$ cat src/rtl/fifo_sync_ext_pkg.sv
`default_nettype none
// ============================================================================
// Module   : fifo_sync_ext_pkg
// Brief    : Shared read-mode constants and operation encoding for the FIFO.
// Revision : 1.0
// ============================================================================
package fifo_sync_ext_pkg;

  localparam int c_FWFT_OFF = 0;
  localparam int c_FWFT_ON  = 1;

  // Encoded as {write accepted, read accepted}
  typedef enum logic [1:0] {
    OP_IDLE = 2'b00,
    OP_RD   = 2'b01,
    OP_WR   = 2'b10,
    OP_RDWR = 2'b11
  } fifo_op_e;

endpackage
`default_nettype wire

$ cat src/rtl/fifo_sync_ext_if.sv
`default_nettype none
// ============================================================================
// Module   : fifo_sync_ext_if
// Brief    : Write/read handshake and status bundle of the synchronous FIFO.
// Revision : 1.0
// ============================================================================
interface fifo_sync_ext_if #(
  parameter int DATA_WIDTH = 8,
  parameter int CNT_W      = 3
);
  logic                  flush;
  logic                  wr_en;
  logic [DATA_WIDTH-1:0] wr_data;
  logic                  wr_ready;
  logic                  rd_en;
  logic                  rd_val;
  logic [DATA_WIDTH-1:0] rd_data;
  logic [CNT_W-1:0]      count;
  logic                  almost_full;
  logic                  almost_empty;
  logic                  overflow;
  logic                  underflow;

  modport master (
    output flush, wr_en, wr_data, rd_en,
    input  wr_ready, rd_val, rd_data, count, almost_full, almost_empty, overflow, underflow
  );

  modport slave (
    input  flush, wr_en, wr_data, rd_en,
    output wr_ready, rd_val, rd_data, count, almost_full, almost_empty, overflow, underflow
  );
endinterface
`default_nettype wire

$ cat src/rtl/fifo_sync_ext_wrap_ptr.sv
`default_nettype none
// ============================================================================
// Module   : fifo_sync_ext_wrap_ptr
// Brief    : Ring pointer with increment enable, sync clear and explicit wrap.
// Revision : 1.0
// ============================================================================
module fifo_sync_ext_wrap_ptr
  import fifo_sync_ext_pkg::*;
#(
  parameter int DEPTH = 4,
  parameter int PTR_W = $clog2(DEPTH)
) (
  input  wire logic             clk,
  input  wire logic             reset_n,
  input  wire logic             i_clr,
  input  wire logic             i_inc,
  output logic      [PTR_W-1:0] o_ptr
);

  // Depth need not be a power of two, so the wrap point is compared explicitly
  localparam logic [PTR_W-1:0] c_LAST = PTR_W'(DEPTH - 1);

  logic [PTR_W-1:0] r_ptr;

  always_ff @(posedge clk) begin
    if (!reset_n) begin
      r_ptr <= '0;
    end else if (i_clr) begin
      r_ptr <= '0;
    end else if (i_inc) begin
      r_ptr <= (r_ptr == c_LAST) ? '0 : r_ptr + 1'b1;
    end
  end

  assign o_ptr = r_ptr;

endmodule
`default_nettype wire

$ cat src/rtl/fifo_sync_ext.sv
`default_nettype none
// ============================================================================
// Module   : fifo_sync_ext
// Brief    : Single-clock FIFO with concurrent read/write, any depth, selectable
//            registered or show-ahead read, occupancy, level and sticky flags.
// Revision : 1.0
// ============================================================================
module fifo_sync_ext
  import fifo_sync_ext_pkg::*;
#(
  parameter int DATA_WIDTH = 8,
  parameter int FIFO_DEPTH = 4,
  parameter int FWFT       = c_FWFT_OFF,
  parameter int AF_LEVEL   = FIFO_DEPTH - 1,
  parameter int AE_LEVEL   = 1,
  parameter int CNT_W      = $clog2(FIFO_DEPTH + 1)
) (
  input wire logic          clk,
  input wire logic          reset_n,
  fifo_sync_ext_if.slave    bus
);

  localparam int c_PTR_W = $clog2(FIFO_DEPTH);

  if (FIFO_DEPTH < 2) begin : g_bad_depth
    $error("fifo_sync_ext: FIFO_DEPTH must be at least 2");
  end
  if ((AF_LEVEL < 1) || (AF_LEVEL > FIFO_DEPTH)) begin : g_bad_af
    $error("fifo_sync_ext: AF_LEVEL must lie in 1..FIFO_DEPTH");
  end
  if ((AE_LEVEL < 0) || (AE_LEVEL > FIFO_DEPTH - 1)) begin : g_bad_ae
    $error("fifo_sync_ext: AE_LEVEL must lie in 0..FIFO_DEPTH-1");
  end

  logic [DATA_WIDTH-1:0] r_mem [FIFO_DEPTH];
  logic [CNT_W-1:0]      r_count;
  logic                  r_overflow;
  logic                  r_underflow;
  logic [c_PTR_W-1:0]    w_head;
  logic [c_PTR_W-1:0]    w_tail;
  logic                  w_wr_ready;
  logic                  w_rd_val;
  logic                  w_wr_acc;
  logic                  w_rd_acc;
  fifo_op_e              w_op;

  // Handshake status comes from the count alone, never from same-cycle requests
  assign w_wr_ready = (r_count < CNT_W'(FIFO_DEPTH));
  assign w_rd_val   = (r_count != '0);
  assign w_wr_acc   = reset_n & ~bus.flush & bus.wr_en & w_wr_ready;
  assign w_rd_acc   = reset_n & ~bus.flush & bus.rd_en & w_rd_val;
  assign w_op       = fifo_op_e'({w_wr_acc, w_rd_acc});

  fifo_sync_ext_wrap_ptr #(
    .DEPTH (FIFO_DEPTH)
  ) u_head_ptr (
    .clk     (clk),
    .reset_n (reset_n),
    .i_clr   (bus.flush),
    .i_inc   (w_rd_acc),
    .o_ptr   (w_head)
  );

  fifo_sync_ext_wrap_ptr #(
    .DEPTH (FIFO_DEPTH)
  ) u_tail_ptr (
    .clk     (clk),
    .reset_n (reset_n),
    .i_clr   (bus.flush),
    .i_inc   (w_wr_acc),
    .o_ptr   (w_tail)
  );

  always_ff @(posedge clk) begin
    if (w_wr_acc) begin
      r_mem[w_tail] <= bus.wr_data;
    end
  end

  always_ff @(posedge clk) begin
    if (!reset_n) begin
      r_count <= '0;
    end else if (bus.flush) begin
      r_count <= '0;
    end else begin
      case (w_op)
        OP_WR:   r_count <= r_count + CNT_W'(1);
        OP_RD:   r_count <= r_count - CNT_W'(1);
        default: r_count <= r_count;
      endcase
    end
  end

  always_ff @(posedge clk) begin
    if (!reset_n) begin
      r_overflow  <= 1'b0;
      r_underflow <= 1'b0;
    end else if (bus.flush) begin
      r_overflow  <= 1'b0;
      r_underflow <= 1'b0;
    end else begin
      if (bus.wr_en && !w_wr_ready) begin
        r_overflow <= 1'b1;
      end
      if (bus.rd_en && !w_rd_val) begin
        r_underflow <= 1'b1;
      end
    end
  end

  if (FWFT == c_FWFT_OFF) begin : g_registered_read
    logic [DATA_WIDTH-1:0] r_rd_data;

    // Flush leaves the last delivered word in place
    always_ff @(posedge clk) begin
      if (!reset_n) begin
        r_rd_data <= '0;
      end else if (w_rd_acc) begin
        r_rd_data <= r_mem[w_head];
      end
    end

    assign bus.rd_data = r_rd_data;
  end else begin : g_show_ahead_read
    assign bus.rd_data = w_rd_val ? r_mem[w_head] : '0;
  end

  assign bus.wr_ready     = w_wr_ready;
  assign bus.rd_val       = w_rd_val;
  assign bus.count        = r_count;
  assign bus.almost_full  = (r_count >= CNT_W'(AF_LEVEL));
  assign bus.almost_empty = (r_count <= CNT_W'(AE_LEVEL));
  assign bus.overflow     = r_overflow;
  assign bus.underflow    = r_underflow;

endmodule
`default_nettype wire

$ cat src/flat_wrapper.sv
// flat-port wrapper written by rule: the top's interface ports become plain ports
module fifo_sync_ext_flat import fifo_sync_ext_pkg::*;
#(
  parameter int DATA_WIDTH = 8,
  parameter int FIFO_DEPTH = 4,
  parameter int FWFT       = c_FWFT_OFF,
  parameter int AF_LEVEL   = FIFO_DEPTH - 1,
  parameter int AE_LEVEL   = 1,
  parameter int CNT_W      = $clog2(FIFO_DEPTH + 1)
)
  (clk, reset_n, bus_flush, bus_wr_en, bus_wr_data, bus_rd_en, bus_wr_ready, bus_rd_val, bus_rd_data, bus_count, bus_almost_full, bus_almost_empty, bus_overflow, bus_underflow);
  fifo_sync_ext_if #(.DATA_WIDTH(DATA_WIDTH), .CNT_W(CNT_W)) bus_i ();
  input wire logic clk;
  input wire logic reset_n;
  input wire logic [$bits(bus_i.flush)-1:0] bus_flush;
  input wire logic [$bits(bus_i.wr_en)-1:0] bus_wr_en;
  input wire logic [$bits(bus_i.wr_data)-1:0] bus_wr_data;
  input wire logic [$bits(bus_i.rd_en)-1:0] bus_rd_en;
  output wire logic [$bits(bus_i.wr_ready)-1:0] bus_wr_ready;
  output wire logic [$bits(bus_i.rd_val)-1:0] bus_rd_val;
  output wire logic [$bits(bus_i.rd_data)-1:0] bus_rd_data;
  output wire logic [$bits(bus_i.count)-1:0] bus_count;
  output wire logic [$bits(bus_i.almost_full)-1:0] bus_almost_full;
  output wire logic [$bits(bus_i.almost_empty)-1:0] bus_almost_empty;
  output wire logic [$bits(bus_i.overflow)-1:0] bus_overflow;
  output wire logic [$bits(bus_i.underflow)-1:0] bus_underflow;
  assign bus_i.flush = bus_flush;
  assign bus_i.wr_en = bus_wr_en;
  assign bus_i.wr_data = bus_wr_data;
  assign bus_i.rd_en = bus_rd_en;
  assign bus_wr_ready = bus_i.wr_ready;
  assign bus_rd_val = bus_i.rd_val;
  assign bus_rd_data = bus_i.rd_data;
  assign bus_count = bus_i.count;
  assign bus_almost_full = bus_i.almost_full;
  assign bus_almost_empty = bus_i.almost_empty;
  assign bus_overflow = bus_i.overflow;
  assign bus_underflow = bus_i.underflow;
  fifo_sync_ext #(.DATA_WIDTH(DATA_WIDTH), .FIFO_DEPTH(FIFO_DEPTH), .FWFT(FWFT), .AF_LEVEL(AF_LEVEL), .AE_LEVEL(AE_LEVEL), .CNT_W(CNT_W)) u_core (.clk(clk), .reset_n(reset_n), .bus(bus_i));
endmodule
$ cat config.mk
export PLATFORM = ihp-sg13g2
export DESIGN_NAME = fifo_sync_ext_flat
export DESIGN_NICKNAME = d
export VERILOG_FILES = /design/src/rtl/fifo_sync_ext_pkg.sv /design/src/rtl/fifo_sync_ext_if.sv /design/src/rtl/fifo_sync_ext_wrap_ptr.sv /design/src/rtl/fifo_sync_ext.sv /design/src/flat_wrapper.sv
export SDC_FILE = /design/constraint.sdc
export NUM_CORES = 1
export LEC_CHECK = 0
export ABC_AREA = 1
export ABC_CLOCK_PERIOD_IN_PS = 2100
export BUFFER_PORTS_ARGS = -buffer_cell sg13g2_buf_2
export CAP_MARGIN = 20
export CORE_UTILIZATION = 63
export CTS_BUF_LIST = sg13g2_buf_8
export CTS_CLUSTER_SIZE = 6
export DETAILED_ROUTE_END_ITERATION = 10
export GPL_TIMING_DRIVEN = 0
export HOLD_SLACK_MARGIN = 0.1
export PLACE_DENSITY = 0.91
export SYNTH_ARGS = -nofsm -noshare
export SYNTH_HDL_FRONTEND = slang
export SYNTH_HIERARCHICAL = 1
export SYNTH_SLANG_ARGS = --single-unit
export TNS_END_PERCENT = 10
$ cat constraint.sdc
create_clock -name clk -period 2.1 [get_ports clk]
set_input_delay 0.105 -clock clk [delete_from_list [all_inputs] [get_ports clk]]
set_output_delay 0.105 -clock clk [all_outputs]
set_load 0.01 [all_outputs]
# Word-level counts from Yosys, hierarchy flattened
# Memories as Yosys holds them, arrays and structs flattened. A register that Yosys moved wholly into a read port is not among the register bits.
# Cells that the tools add are included.
dict set report totals {
  latch_bits 0
  reg_bits 9
  mem_count 1
  ram_bits 32
  output_inout_bits 17
  rom_bits 0
  wordCells 37
  input_bits 13
}
# memory depth word_bits read_ports rd_ports_with_merged_regs wr line
set memory_table {}
lappend memory_table {u_core.r_mem 4 8 1 1 1 fifo_sync_ext.sv:35} ;# logic [DATA_WIDTH-1:0] r_mem [FIFO_DEPTH];
dict set report op_classes {
  n_lt_le_gt_ge 3
  mul 0
  shift 0
  reduce_logical 8
  n_div 0
  n_eq_ne 4
  bitwise_logic 7
  n_addsub 4
  n_mux 5
}
# op count
set op_table {}
lappend op_table {{2-bit equality test, second input constant} 3}
lappend op_table {{3-bit case mux with 2 select lines} 1}
lappend op_table {{1-bit AND} 5}
lappend op_table {{2-bit by 1-bit adder with 2-bit output, second input constant} 2}
lappend op_table {{2-bit 2-to-1 mux} 2}
lappend op_table {{3-bit by 1-bit adder with 3-bit output, second input constant} 1}
lappend op_table {{3-bit by 2-bit greater-or-equal comparator with 1-bit output, second input constant} 1}
lappend op_table {{3-bit by 1-bit less-or-equal comparator with 1-bit output, second input constant} 1}
lappend op_table {{1-bit logical NOT} 3}
lappend op_table {{3-bit less-than comparator, second input constant} 1}
lappend op_table {{3-bit nonzero test} 1}
lappend op_table {{3-bit by 1-bit subtractor with 3-bit output, second input constant} 1}
lappend op_table {{2-bit by 1-bit equality test with 1-bit output, second input constant} 1}
lappend op_table {{1-bit logical AND} 2}
lappend op_table {{1-bit 2-to-1 mux} 2}
lappend op_table {{1-bit NOT} 2}
lappend op_table {{2-bit nonzero test} 1}
lappend op_table {{2-bit OR reduction} 1}

# Depth between registers and ports, before layout
# Gate-level depths: netlist (run 1).
dict set report logic_depth {
  ltp_word 6
  mapped_depth 10
  ltp_nobuf 9
}

# Cells and area by module
# Netlist (run 1), hierarchy kept.
# mod instances cells_per_inst area_each_um2 seq_area_each_um2
set modules_own_cells {}
lappend modules_own_cells {fifo_sync_ext 1 235 3985.9 2204.5}
lappend modules_own_cells {fifo_sync_ext_wrap_ptr 2 12 188.7 98.0}

# Least setup slack after synthesis (run 1)
# OpenSTA, ideal clock, no wires.
dict set report synth_path {
  path_kind {register -> register}
  startpoint {reg u_core.u_head_ptr.r_ptr[0], in the netlist u_core/u_head_ptr/o_ptr[0]}
  endpoint {reg u_core.g_registered_read.r_rd_data[1], in the netlist u_core/bus.rd_data[1], read port of u_core.r_mem}
  n_path_buf 2
  required_time_ns 1.975
  slack_ns 1.148
  t_arrival_ns 0.827
  stages_incl_launch_ff 6
  setup_time_ns 0.125
  synth_period_minus_slack_ns 0.952
  path_cell_list {dfrbpq_1 -> buf_1 -> buf_2 -> mux2_1 -> a22oi_1 -> a21oi_1}
}
# element line
set synth_lines {}
lappend synth_lines {{start: declaration} fifo_sync_ext_wrap_ptr.sv:23} ;# logic [PTR_W-1:0] r_ptr;
lappend synth_lines {{start signal: assignment} fifo_sync_ext_wrap_ptr.sv:31} ;# r_ptr <= (r_ptr == c_LAST) ? '0 : r_ptr + 1'b1;
lappend synth_lines {{end: declaration} fifo_sync_ext.sv:112} ;# logic [DATA_WIDTH-1:0] r_rd_data;

# Final worst setup path (run 1)
dict set report layout_path {
  startpoint {in reset_n}
  endpoint {reg u_core.u_head_ptr.r_ptr[0], in the netlist u_core/u_head_ptr/o_ptr[0]}
}
dict set report layout_between {
  elab_chain_len 3
  word_cells_on_any_way 5
  cone_classes {bitwise (4); reduce/logical (1)}
}
# element line
set layout_rtl {}
lappend layout_rtl {{start: declaration} flat_wrapper.sv:14} ;# input wire logic reset_n;
lappend layout_rtl {{1-bit AND (3 in a row)} fifo_sync_ext.sv:51} ;# assign w_rd_acc = reset_n & ~bus.flush & bus.rd_en & w_rd_val;
lappend layout_rtl {{via u_core.w_rd_acc} fifo_sync_ext.sv:44} ;# logic w_rd_acc;
# The timed path passes the listed nets, and every way through them passes these cells.
# A chain may end at the register's enable or synchronous reset.

==> results of run 1 <==
-- report_power, final --
| group | switching, mW | internal (mW) |
|---|---|---|
| clock network | 0.240 | 0.325 |
| logic | 0.0635 | 0.0480 |
| registers | 0.0164 | 1.32 |
-- state kept, by name (all words and copies together), names as in the netlist --
| signal | cells |
|---|---|
| u_core/bus.rd_data | 8 |
| u_core/bus.underflow | 1 |
| u_core/r_mem | 32 |
| u_core/bus.overflow | 1 |
| u_core/u_tail_ptr/o_ptr | 2 |
| u_core/u_head_ptr/o_ptr | 2 |
| u_core/bus.count | 3 |
-- area by class of cell --
type	instances	area share, %
timing repair buffer	39	6.35
clock buffer	9	4.02
buffer	13	4.64
inverter	26	2.92
tie	49	6.73
sequential	49	45.4
multi-input combinational	168	29.2
clock inverter	7	0.721
-- synthesized netlist by cell type (2+ instances only) --
master,number
a21oi_1,20
a22oi_1,9
buf_1,2
buf_4,4
buf_8,5
dfrbpq_1,49
inv_1,23
inv_4,2
mux2_1,8
nand2_1,42
nand2_2,6
nand2b_1,14
nand3_1,9
nor2_1,8
nor2b_1,5
nor2b_2,2
nor3_1,2
o21ai_1,42
tiehi,3
-- metrics by stage --
| stage | utilization (%) | instances | instance area, sq um | hold WS, ns | power [mW] |
|---|---|---|---|---|---|
| finish | 80.6 | 360 | 5280 | 0.128 | 2.02 |
| global route | 80.6 | 360 | 5280 | 0.125 | 2.08 |
| CTS | 80.6 | 360 | 5280 | 0.120 | 2.02 |
| detailed placement | 76.8 | 344 | 5030 | 0.278 | 1.46 |
| global placement | 75.7 | 334 | 4960 | 0.272 | 1.45 |
| floorplan | - | 305 | 4700 | 0.216 | 1.42 |
-- per-layer routing --
layer	GRT usage [%]	routed length [microns]	up-vias
Metal5	0	0	-
Metal2	21.1	4000	872
Metal1	-	-	1036
Metal4	0	232	0
Metal3	11.4	3290	44
-- cells by family (layout without fill, tap and decap cells) --
| family | after synthesis | count (layout) | share of synthesized area [%] |
|---|---|---|---|
| compound gates | 71 | 71 | 15.1 |
| buf+inv | 39 | 94 | 9.15 |
| mux | 8 | 8 | 3.33 |
| other cells | 3 | 49 | 0.499 |
| simple gates | 89 | 89 | 16.9 |
| flops | 49 | 49 | 55.0 |
-- critical path: stages --
cell and delay [ns]:
buf_2 0.09, buf_16 0.08, buf_1 0.17, nand3_1 0.17, nor2_2 0.13, buf_1 0.23
buf_8 0.13, buf_1 0.17, nor2_1 0.07, nand2b_1 0.09, nor2b_1 0.06
-- worst paths after layout --
check / startpoint / to / depth (start not counted)
worst min register to register: u_core/bus.overflow / u_core/bus.overflow / 2
worst min-delay path: bus_wr_en / u_core/bus.overflow / 3
worst max-delay path: reset_n / u_core/u_head_ptr/o_ptr[0] / 11
worst max register to register: u_core/u_head_ptr/o_ptr[0] / u_core/bus.rd_data[1] / 6
==> run_results.csv, run 1 <==
group,metric,value,unit
outcome,outcome,"finished clean",
cts,numCtsBuffers,9,
sta,finalClockSkew,0.00231,ns
cts,clock_sinks,49,
flow_run,cap_violations,0,
floorplanning,core,6550,sq um
floorplanning,die-area,14000,sq um
sta,final_max_slew_viol_count,0,
routing,routed_via_density,5.42,
global_route,grt_usage,7.83,%
floorplanning,std_cell_rows,21,
final_layout,final_cell_mix,"dfrbpq_1 (49), tiehi (49), nand2_1 (42), o21ai_1 (42)",
placement,dp_hpwl,5470,microns
sta,drv_fanout,0,
global_route,grt_overflow_total,0,
worst_setup_path,end_kind,"register",
cts,cts_tree,"built",
routing,dr.pass1.iters,4,
routing,wirelength,7510,microns
global_route,grt_max_degree,9,
floorplanning,die_y,118,microns
cts,ctsHoldBuffers,0,
yosys,synth_top_cell_by_area,"dfrbpq_1",
final_layout,antenna_cells,0,
worst_setup_path,cp.required,2.15,ns
yosys,synth_cell_types,23,
floorplanning,pin_count,30,
placement,place_ws,0.518,ns
yosys,netlist_area,4360,sq um
sta,max_slew_margin,90.7,%
sta,period_needed,1.43,ns
floorplanning,fp.dieW,118,microns
cts,cts_buffer_depth,2,
sta,setup_ws,0.668,ns
yosys,synth_ff_type,"dfrbpq_1",
cts,htree_levels,3,
sta,period_share,68.2,%
final_layout,multi_input_area,1540,sq um
placement,port_buffers,29,
final_layout,fillCellCount,243,
worst_setup_path,r2r_slack,0.77,ns
routing,ant_nets,0,
final_layout,layout.nets,368,
sta,setup_viol,0,
worst_setup_path,critPathLaunchType,"input pin",
yosys,ys_seq_area_share,55.0,%
cts,cts.reportedPaths.clkPinSlew,0.03,ns
pwr,peakVddDrop,2.99,mV
worst_setup_path,critical_path_class,"input pin to register",
sta,rsz0062_at_grt,"false",
routing,drc,0,
cts,post_cts_resized,0,
floorplanning,tap_cells,0,
routing,via_count,1952,
routing,routedWlPerCell,20.9,microns
final_layout,regArea,2400,sq um
yosys,ys_seq_elements,49,
sta,setup_tns,0,ns
pwr,leakage,117,nW
final_layout,syn_to_final_growth,21.1,%
yosys,syn_inst,259,
worst_setup_path,arrival,1.48,ns
global_route,antenna_found_initial,0,
global_route,grt_pass1_vias,1968,
sta,fmax,0.698,GHz
cts,cts_setup_buffers,0,
yosys,synth_area_leaders,"dfrbpq_1 (55%), o21ai_1 (8.7%), nand2_1 (7.0%)",
cts,cts_root_buffer,"buf_8",
global_route,grt_pass1_wl,12100,microns
worst_hold_path,hp-class,"input pin to register",
pwr,pwr_density_cell,381,nW/um^2
yosys,yosys.area.top_type_share,55.0,%
routing,drt_iter0_drc,124,
sta,tightest_slew,0.233,ns
yosys,synth_area_per_cell,16.8,sq um
yosys,ys_warn_count,6,
placement,place.gp.congestion,0.464,
sta,hold_viol,0,
worst_setup_path,cp_max_fo,8,
floorplanning,start_util,66.6,%
final_layout,layout-drive-gt1-share,16.9,%
cts,insertion_delay,0.17,ns
No activity file was read; power rests on OpenSTA's default activity.
==> inputs of run 2 (changes only) <==
- ABC_CLOCK_PERIOD_IN_PS: 2100 -> 1200
- CORE_UTILIZATION: 63 -> 53
- PLACE_DENSITY: 0.91 -> 0.82
- clock period: 2.1 -> 1.2 ns (I/O delays scaled with it)
==> run 2 against run 1 <==
Net effect: cell count rose by 1.1%; largest cell class unchanged; via count fell by 2.0%; sequential power grew 75%; critical path depth decreased by 3; critical path type is now register to register.
==> run_results.csv, run 2 (synthesis gave the netlist of run 1 again) <==
group,metric,value,unit
cts,numCtsBuffers,9,
final_layout,top_register,"u_core/r_mem",
routing,drt_iter0_drc,107,
routing,wl_metal2,4210,microns
worst_setup_path,end_kind,"register",
global_route,grt_overflow_total,0,
global_route,grt_usage,6.85,%
global_route,grt_pass1_wl,11800,microns
final_layout,antenna_cells,0,
floorplanning,pin_count,30,
routing,ant_nets,0,
cts,htree_levels,3,
global_route,grt_max_degree,9,
routing,via_count,1912,
final_layout,multi_input_area,1540,sq um
floorplanning,core,7850,sq um
cts,cts_tree,"built",
worst_setup_path,cp_max_fo,8,
routing,dr_wl_metal3,3200,microns
pwr,total_power,3.51,mW
floorplanning,die_y,126,microns
routing,wirelength,7670,microns
global_route,grt_pass1_vias,1919,
final_layout,largest_reg_flops,32,
routing,wl_metal4,263,microns
sta,tightest_slew,0.181,ns
worst_setup_path,critPathLaunchType,"register",
cts,insertion_delay,0.17,ns
sta,max_slew_margin,92.8,%
routing,dr.pass1.iters,4,
outcome,outcome,"finished clean",
floorplanning,tap_cells,0,
sta,fmax,0.896,GHz
floorplanning,fp.dieW,126,microns
final_layout,fillCellCount,392,
worst_setup_path,arrival,1.15,ns
pwr,leakage,186,nW
sta,setup_viol,0,
placement,port_buffers,29,
floorplanning,std_cell_rows,23,
floorplanning,die-area,15800,sq um
worst_setup_path,cp.required,1.23,ns
routing,routedWlPerCell,21.1,microns
sta,hold_viol,0,
flow_run,cap_violations,0,
routing,drc,0,
pwr,intPower,2.97,mW
final_layout,final_cell_mix,"tiehi (49), dfrbpq_1 (47), nand2_1 (42), o21ai_1 (42), buf_2 (37)",
sta,final_max_slew_viol_count,0,
sta,finalClockSkew,0.00177,ns
pwr,switching_share,15.2,%
pwr,peakVddDrop,5.59,mV
final_layout,final_common_cell,"tiehi",
pwr,p_seq_share,66.8,%
pwr,p_switching,534,uW
final_layout,layout-drive-gt1-share,19.8,%
placement,dp_hpwl,5920,microns
global_route,antenna_found_initial,0,
final_layout,syn_to_final_growth,22.7,%
cts,cts.reportedPaths.clkPinSlew,0.03,ns
pwr,pwr_density_cell,655,nW/um^2
worst_hold_path,hp-class,"input pin to register",
sta,drv_fanout,0,
worst_setup_path,critical_path_class,"register to register",
placement,place.gp.congestion,0.458,
cts,cts_root_buffer,"buf_8",
final_layout,layout.nets,372,
sta,rsz0062_at_grt,"true",
sta,period_needed,1.12,ns
sta,period_share,93.0,%
floorplanning,start_util,55.6,%
cts,cts_buffer_depth,2,
cts,clock_sinks,49,
routing,routed_via_density,5.25,
sta,hold_ws,0.111,ns
pwr,pwr-share-comb,5.5,%
pwr,power_frac_clock,27.7,%
final_layout,regArea,2400,sq um
==> run 2: power by group through the flow <==
stage | logic [mW] | registers (mW) | clock network [mW]
finish | 0.192 | 2.34 | 0.972
global route | 0.213 | 2.35 | 1.05
CTS | 0.187 | 2.34 | 0.996
detailed placement | 0.183 | 2.36 | 0
global placement | 0.175 | 2.36 | 0
floorplan | 0.132 | 2.35 | 0
==> run 2: critical path: stages, from the launching register on <==
cell and delay, ns:
dfrbpq_2 0.22, nor2_1 0.10, nand2_2 0.08, inv_4 0.06, nand3_1 0.08, buf_4 0.12
buf_8 0.08, buf_2 0.12, o21ai_1 0.12
==> run 2: path summary, 6_finish.rpt <==
path,cells after the start,endpoint,from,slack [ns]
setup / recovery,8,u_core/r_mem[0][1],u_core/bus.count[2],0.08
hold / removal,3,u_core/u_head_ptr/o_ptr[0],bus_flush,0.11
setup reg to reg,8,u_core/r_mem[0][1],u_core/bus.count[2],0.08
hold reg to reg,2,u_core/r_mem[3][5],u_core/r_mem[3][5],0.29
==> run 2: stage by stage <==
step / cell area (sq um) / utilization (%) / setup slack (ns) / setup TNS, ns / instances
floorplan: 4700 / - / 0.248 / 0 / 305
global placement: 4960 / 63.2 / 0.0423 / 0 / 334
detailed placement: 5030 / 64.2 / -0.302 / -8.69 / 344
CTS: 5330 / 67.9 / 0.00664 / 0 / 363
global route: 5350 / 68.2 / -0.00640 / -0.00640 / 364
finish: 5350 / 68.2 / 0.0845 / 0 / 364
==> run 2: final cells by class <==
type	count	area share [%]
Buffer	13	4.71
Clock buffer	9	3.97
Clock inverter	7	0.712
Inverter	26	2.88
Multi-Input combinational cell	168	28.8
Sequential cell	49	44.9
Tie cell	49	6.64
Timing Repair Buffer	43	7.36
==> run 2: timing repair <==
item | 4_1_cts | 5_1_grt
endpoints found under the hold margin | 1 | 0
hold buffers | 1 | 0
resized for setup | 8 | 5
pin swaps | 2 | 1
endpoints found under the setup margin | 33 | 29
setup buffers | 2 | 1
==> run 2: routing by layer <==
layer | vias to the layer above | track usage (%) | share of wire, %
Metal1 | 1048 | - | -
Metal2 | 821 | 18.5 | 55
Metal3 | 43 | 9.99 | 42
Metal4 | 0 | 0 | 3.4
Metal5 | - | 0 | 0
==> inputs of run 3 (changes only) <==
- CORE_ASPECT_RATIO: unset -> 0.6
- CORE_UTILIZATION: 53 -> 40
- PLACE_DENSITY: 0.82 -> 0.65
==> run 3 against run 2 <==
Net effect: cell count decreased by 0.27%; largest power group unchanged; largest cell class unchanged; clock power is 2.2% higher; critical endpoint is now u_core/u_head_ptr/o_ptr[1]; register-to-register slack got worse by 0.02 ns; global-route usage down 0.90 points; non-clock buffer count decreased by 1; combinational power grew 2%; first-iteration DRC count is 27% lower; worst hold slack is essentially flat; highest routed layer unchanged.
==> run_results.csv, run 3 (synthesis gave the netlist of run 1 again) <==
group,metric,value,unit
worst_hold_path,whs_path_depth,4,
worst_setup_path,end_kind,"register",
pwr,leakage,355,nW
outcome,outcome,"finished clean",
sta,fmax,0.846,GHz
final_layout,multi_input_area,1550,sq um
final_layout,syn_to_final_growth,23.0,%
final_layout,stdcell_count,363,
pwr,pwr_density_cell,658,nW/um^2
global_route,grt_pass1_wl,13000,microns
sta,rsz0062_at_grt,"true",
cts,cts_buffer_depth,2,
sta,setup_viol,0,
pwr,pwr-share-comb,5.6,%
cts,cts_tree,"built",
final_layout,antenna_cells,0,
placement,place.gp.congestion,0.444,
cts,insertion_delay,0.18,ns
worst_hold_path,hp-class,"input pin to register",
global_route,grt_overflow_total,0,
worst_setup_path,arrival,1.24,ns
placement,dp_hpwl,6310,microns
final_layout,final_cell_mix,"tiehi (49), dfrbpq_1 (48), nand2_1 (42), o21ai_1 (42), buf_2 (35)",
worst_setup_path,path_cells,"buf_2 -> buf_16 -> buf_2 -> nand3_1 -> nor2_2 -> buf_4 -> buf_8 -> buf_1 -> nand2_2 -> nand2b_1 -> nor2b_1",
sta,hold_viol,0,
cts,cts.reportedPaths.clkPinSlew,0.03,ns
worst_setup_path,cpMostUsedCell,"buf_2",
final_layout,layout.nets,371,
cts,htree_levels,3,
worst_hold_path,hp-start,"bus_rd_en",
final_layout,layout-drive-gt1-share,19.8,%
worst_setup_path,regToRegStartpoint,"u_core/u_head_ptr/o_ptr[0]",
worst_setup_path,cp.required,1.26,ns
worst_setup_path,rr_worst_depth,6,
routing,dr.pass1.iters,4,
final_layout,fillCellCount,643,
pwr,total_power,3.53,mW
worst_setup_path,critical_path.slowest_cell,"nand3_1",
flow_run,cap_violations,0,
sta,drv_fanout,0,
pwr,p_seq_share,66.3,%
sta,max_slew_margin,92.2,%
worst_setup_path,worst_path_largest_cell_delay,0.16,ns
worst_setup_path,critical_path_class,"input pin to register",
sta,final_max_slew_viol_count,0,
routing,drt_iter0_drc,78,
worst_setup_path,r2r-end,"u_core/bus.rd_data[2]",
cts,cts_root_buffer,"buf_8",
global_route,grt_max_degree,9,
global_route,antenna_found_initial,0,
pwr,peakVddDrop,5.75,mV
routing,wirelength,8310,microns
final_layout,top_register,"u_core/r_mem",
placement,placed_cells,344,
worst_hold_path,holdPathEnd,"u_core/bus.count[2]",
routing,routed_via_density,5.26,
pwr,power_frac_clock,28.1,%
floorplanning,fp.dieW,170,microns
global_route,grt_pass1_vias,2030,
routing,routedWlPerCell,22.9,microns
pwr,p_switching,557,uW
cts,clock_sinks,49,
sta,tightest_slew,0.194,ns
sta,finalClockSkew,0.00276,ns
cts,numCtsBuffers,9,
floorplanning,core,10700,sq um
floorplanning,die_y,116,microns
floorplanning,tap_cells,0,
pwr,switching_share,15.8,%
worst_setup_path,cp_max_fo,8,
final_layout,largest_reg_flops,32,
routing,via_count,1909,
final_layout,final_common_cell,"tiehi",
floorplanning,pin_count,30,
routing,ant_nets,0,
pwr,intPower,2.97,mW
floorplanning,die-area,19700,sq um
global_route,grt_usage,5.94,%
worst_setup_path,r2r_slack,0.06,ns
final_layout,regArea,2400,sq um
floorplanning,std_cell_rows,21,
worst_setup_path,critPathLaunchType,"input pin",
routing,drc,0,
sta,period_needed,1.18,ns
placement,port_buffers,29,
floorplanning,start_util,40.9,%
sta,period_share,98.5,%
-- run 3: cell types whose count changed in the layout (fill, tap and decap cells not counted), sizes merged --
cell / delta
dlygate4sd3: +1
buf: -2
-- run 3: metrics by stage --
stage                     setup TNS (ns)  area, sq um  worst slack [ns]  utilization (%)  hold slack (ns)
after floorplan                        0         4700             0.248                -            0.171
after global placement                 0         4960            0.0506             46.5            0.262
after detailed placement          -10.88         5030            -0.340             47.2            0.265
after CTS                              0         5340           0.00523             50.1            0.105
after global routing             -0.0475         5370           -0.0280             50.3            0.111
final                                  0         5370            0.0180             50.3            0.111
-- run 3: worst max path at each step --
| stage | from | endpoint | slack, ns | cells past startpoint |
|---|---|---|---|---|
| final | reset_n | u_core/u_head_ptr/o_ptr[1] | 0.02 | 11 |
| after floorplan | u_core/u_head_ptr/o_ptr[0] | u_core/bus.rd_data[1] | 0.25 | 5 |
| after global routing | reset_n | u_core/u_head_ptr/o_ptr[1] | -0.03 | 11 |
| after CTS | u_core/bus.count[2] | u_core/r_mem[3][5] | 0.005 | 8 |
| after global placement | u_core/u_head_ptr/o_ptr[0] | u_core/bus.rd_data[2] | 0.05 | 5 |
| after detailed placement | reset_n | u_core/r_mem[2][6] | -0.34 | 12 |
-- run 3: metal layers --
layer   wire length (microns)  part of all wire (%)  global-route usage, %  vias to the layer above
Metal5                      0                     0                      0                        -
Metal4                     26                  0.31                      0                        0
Metal3                   4130                    50                   11.1                        7
Metal2                   4150                    50                   12.8                      854
Metal1                      -                     -                      -                     1048
-- run 3: worst max-delay path: cells and delay by family --
kind	cells	cell delay, ns
and+or+nand+nor	5	0.51
buffers and inverters	6	0.66
-- run 3: power groups by stage --
stage	Clock [mW]	Combinational (mW)	Sequential, mW
floorplan	0	0.132	2.35
detailed placement	0	0.184	2.36
global route	1.09	0.220	2.34
finish	0.993	0.196	2.34
global placement	0	0.179	2.36
CTS	1.02	0.191	2.34
-- run 3: area by class of cell --
cell class	count	area share, %
plain buffers	13	4.60
multi-input cells	168	28.8
repair buffers	42	7.67
flip-flops and latches	49	44.8
inverters	26	2.87
clock inverters	7	0.710
tie cells	49	6.63
clock buffers	9	3.96
-- run 3: repair_timing --
action                     CTS  global route
setup buffers                1             0
pin swaps                    1             2
hold buffers                 2             0
cloned                       0             0
hold endpoints to repair     3             0
setup endpoints to repair   34            31
resized for setup            8             7
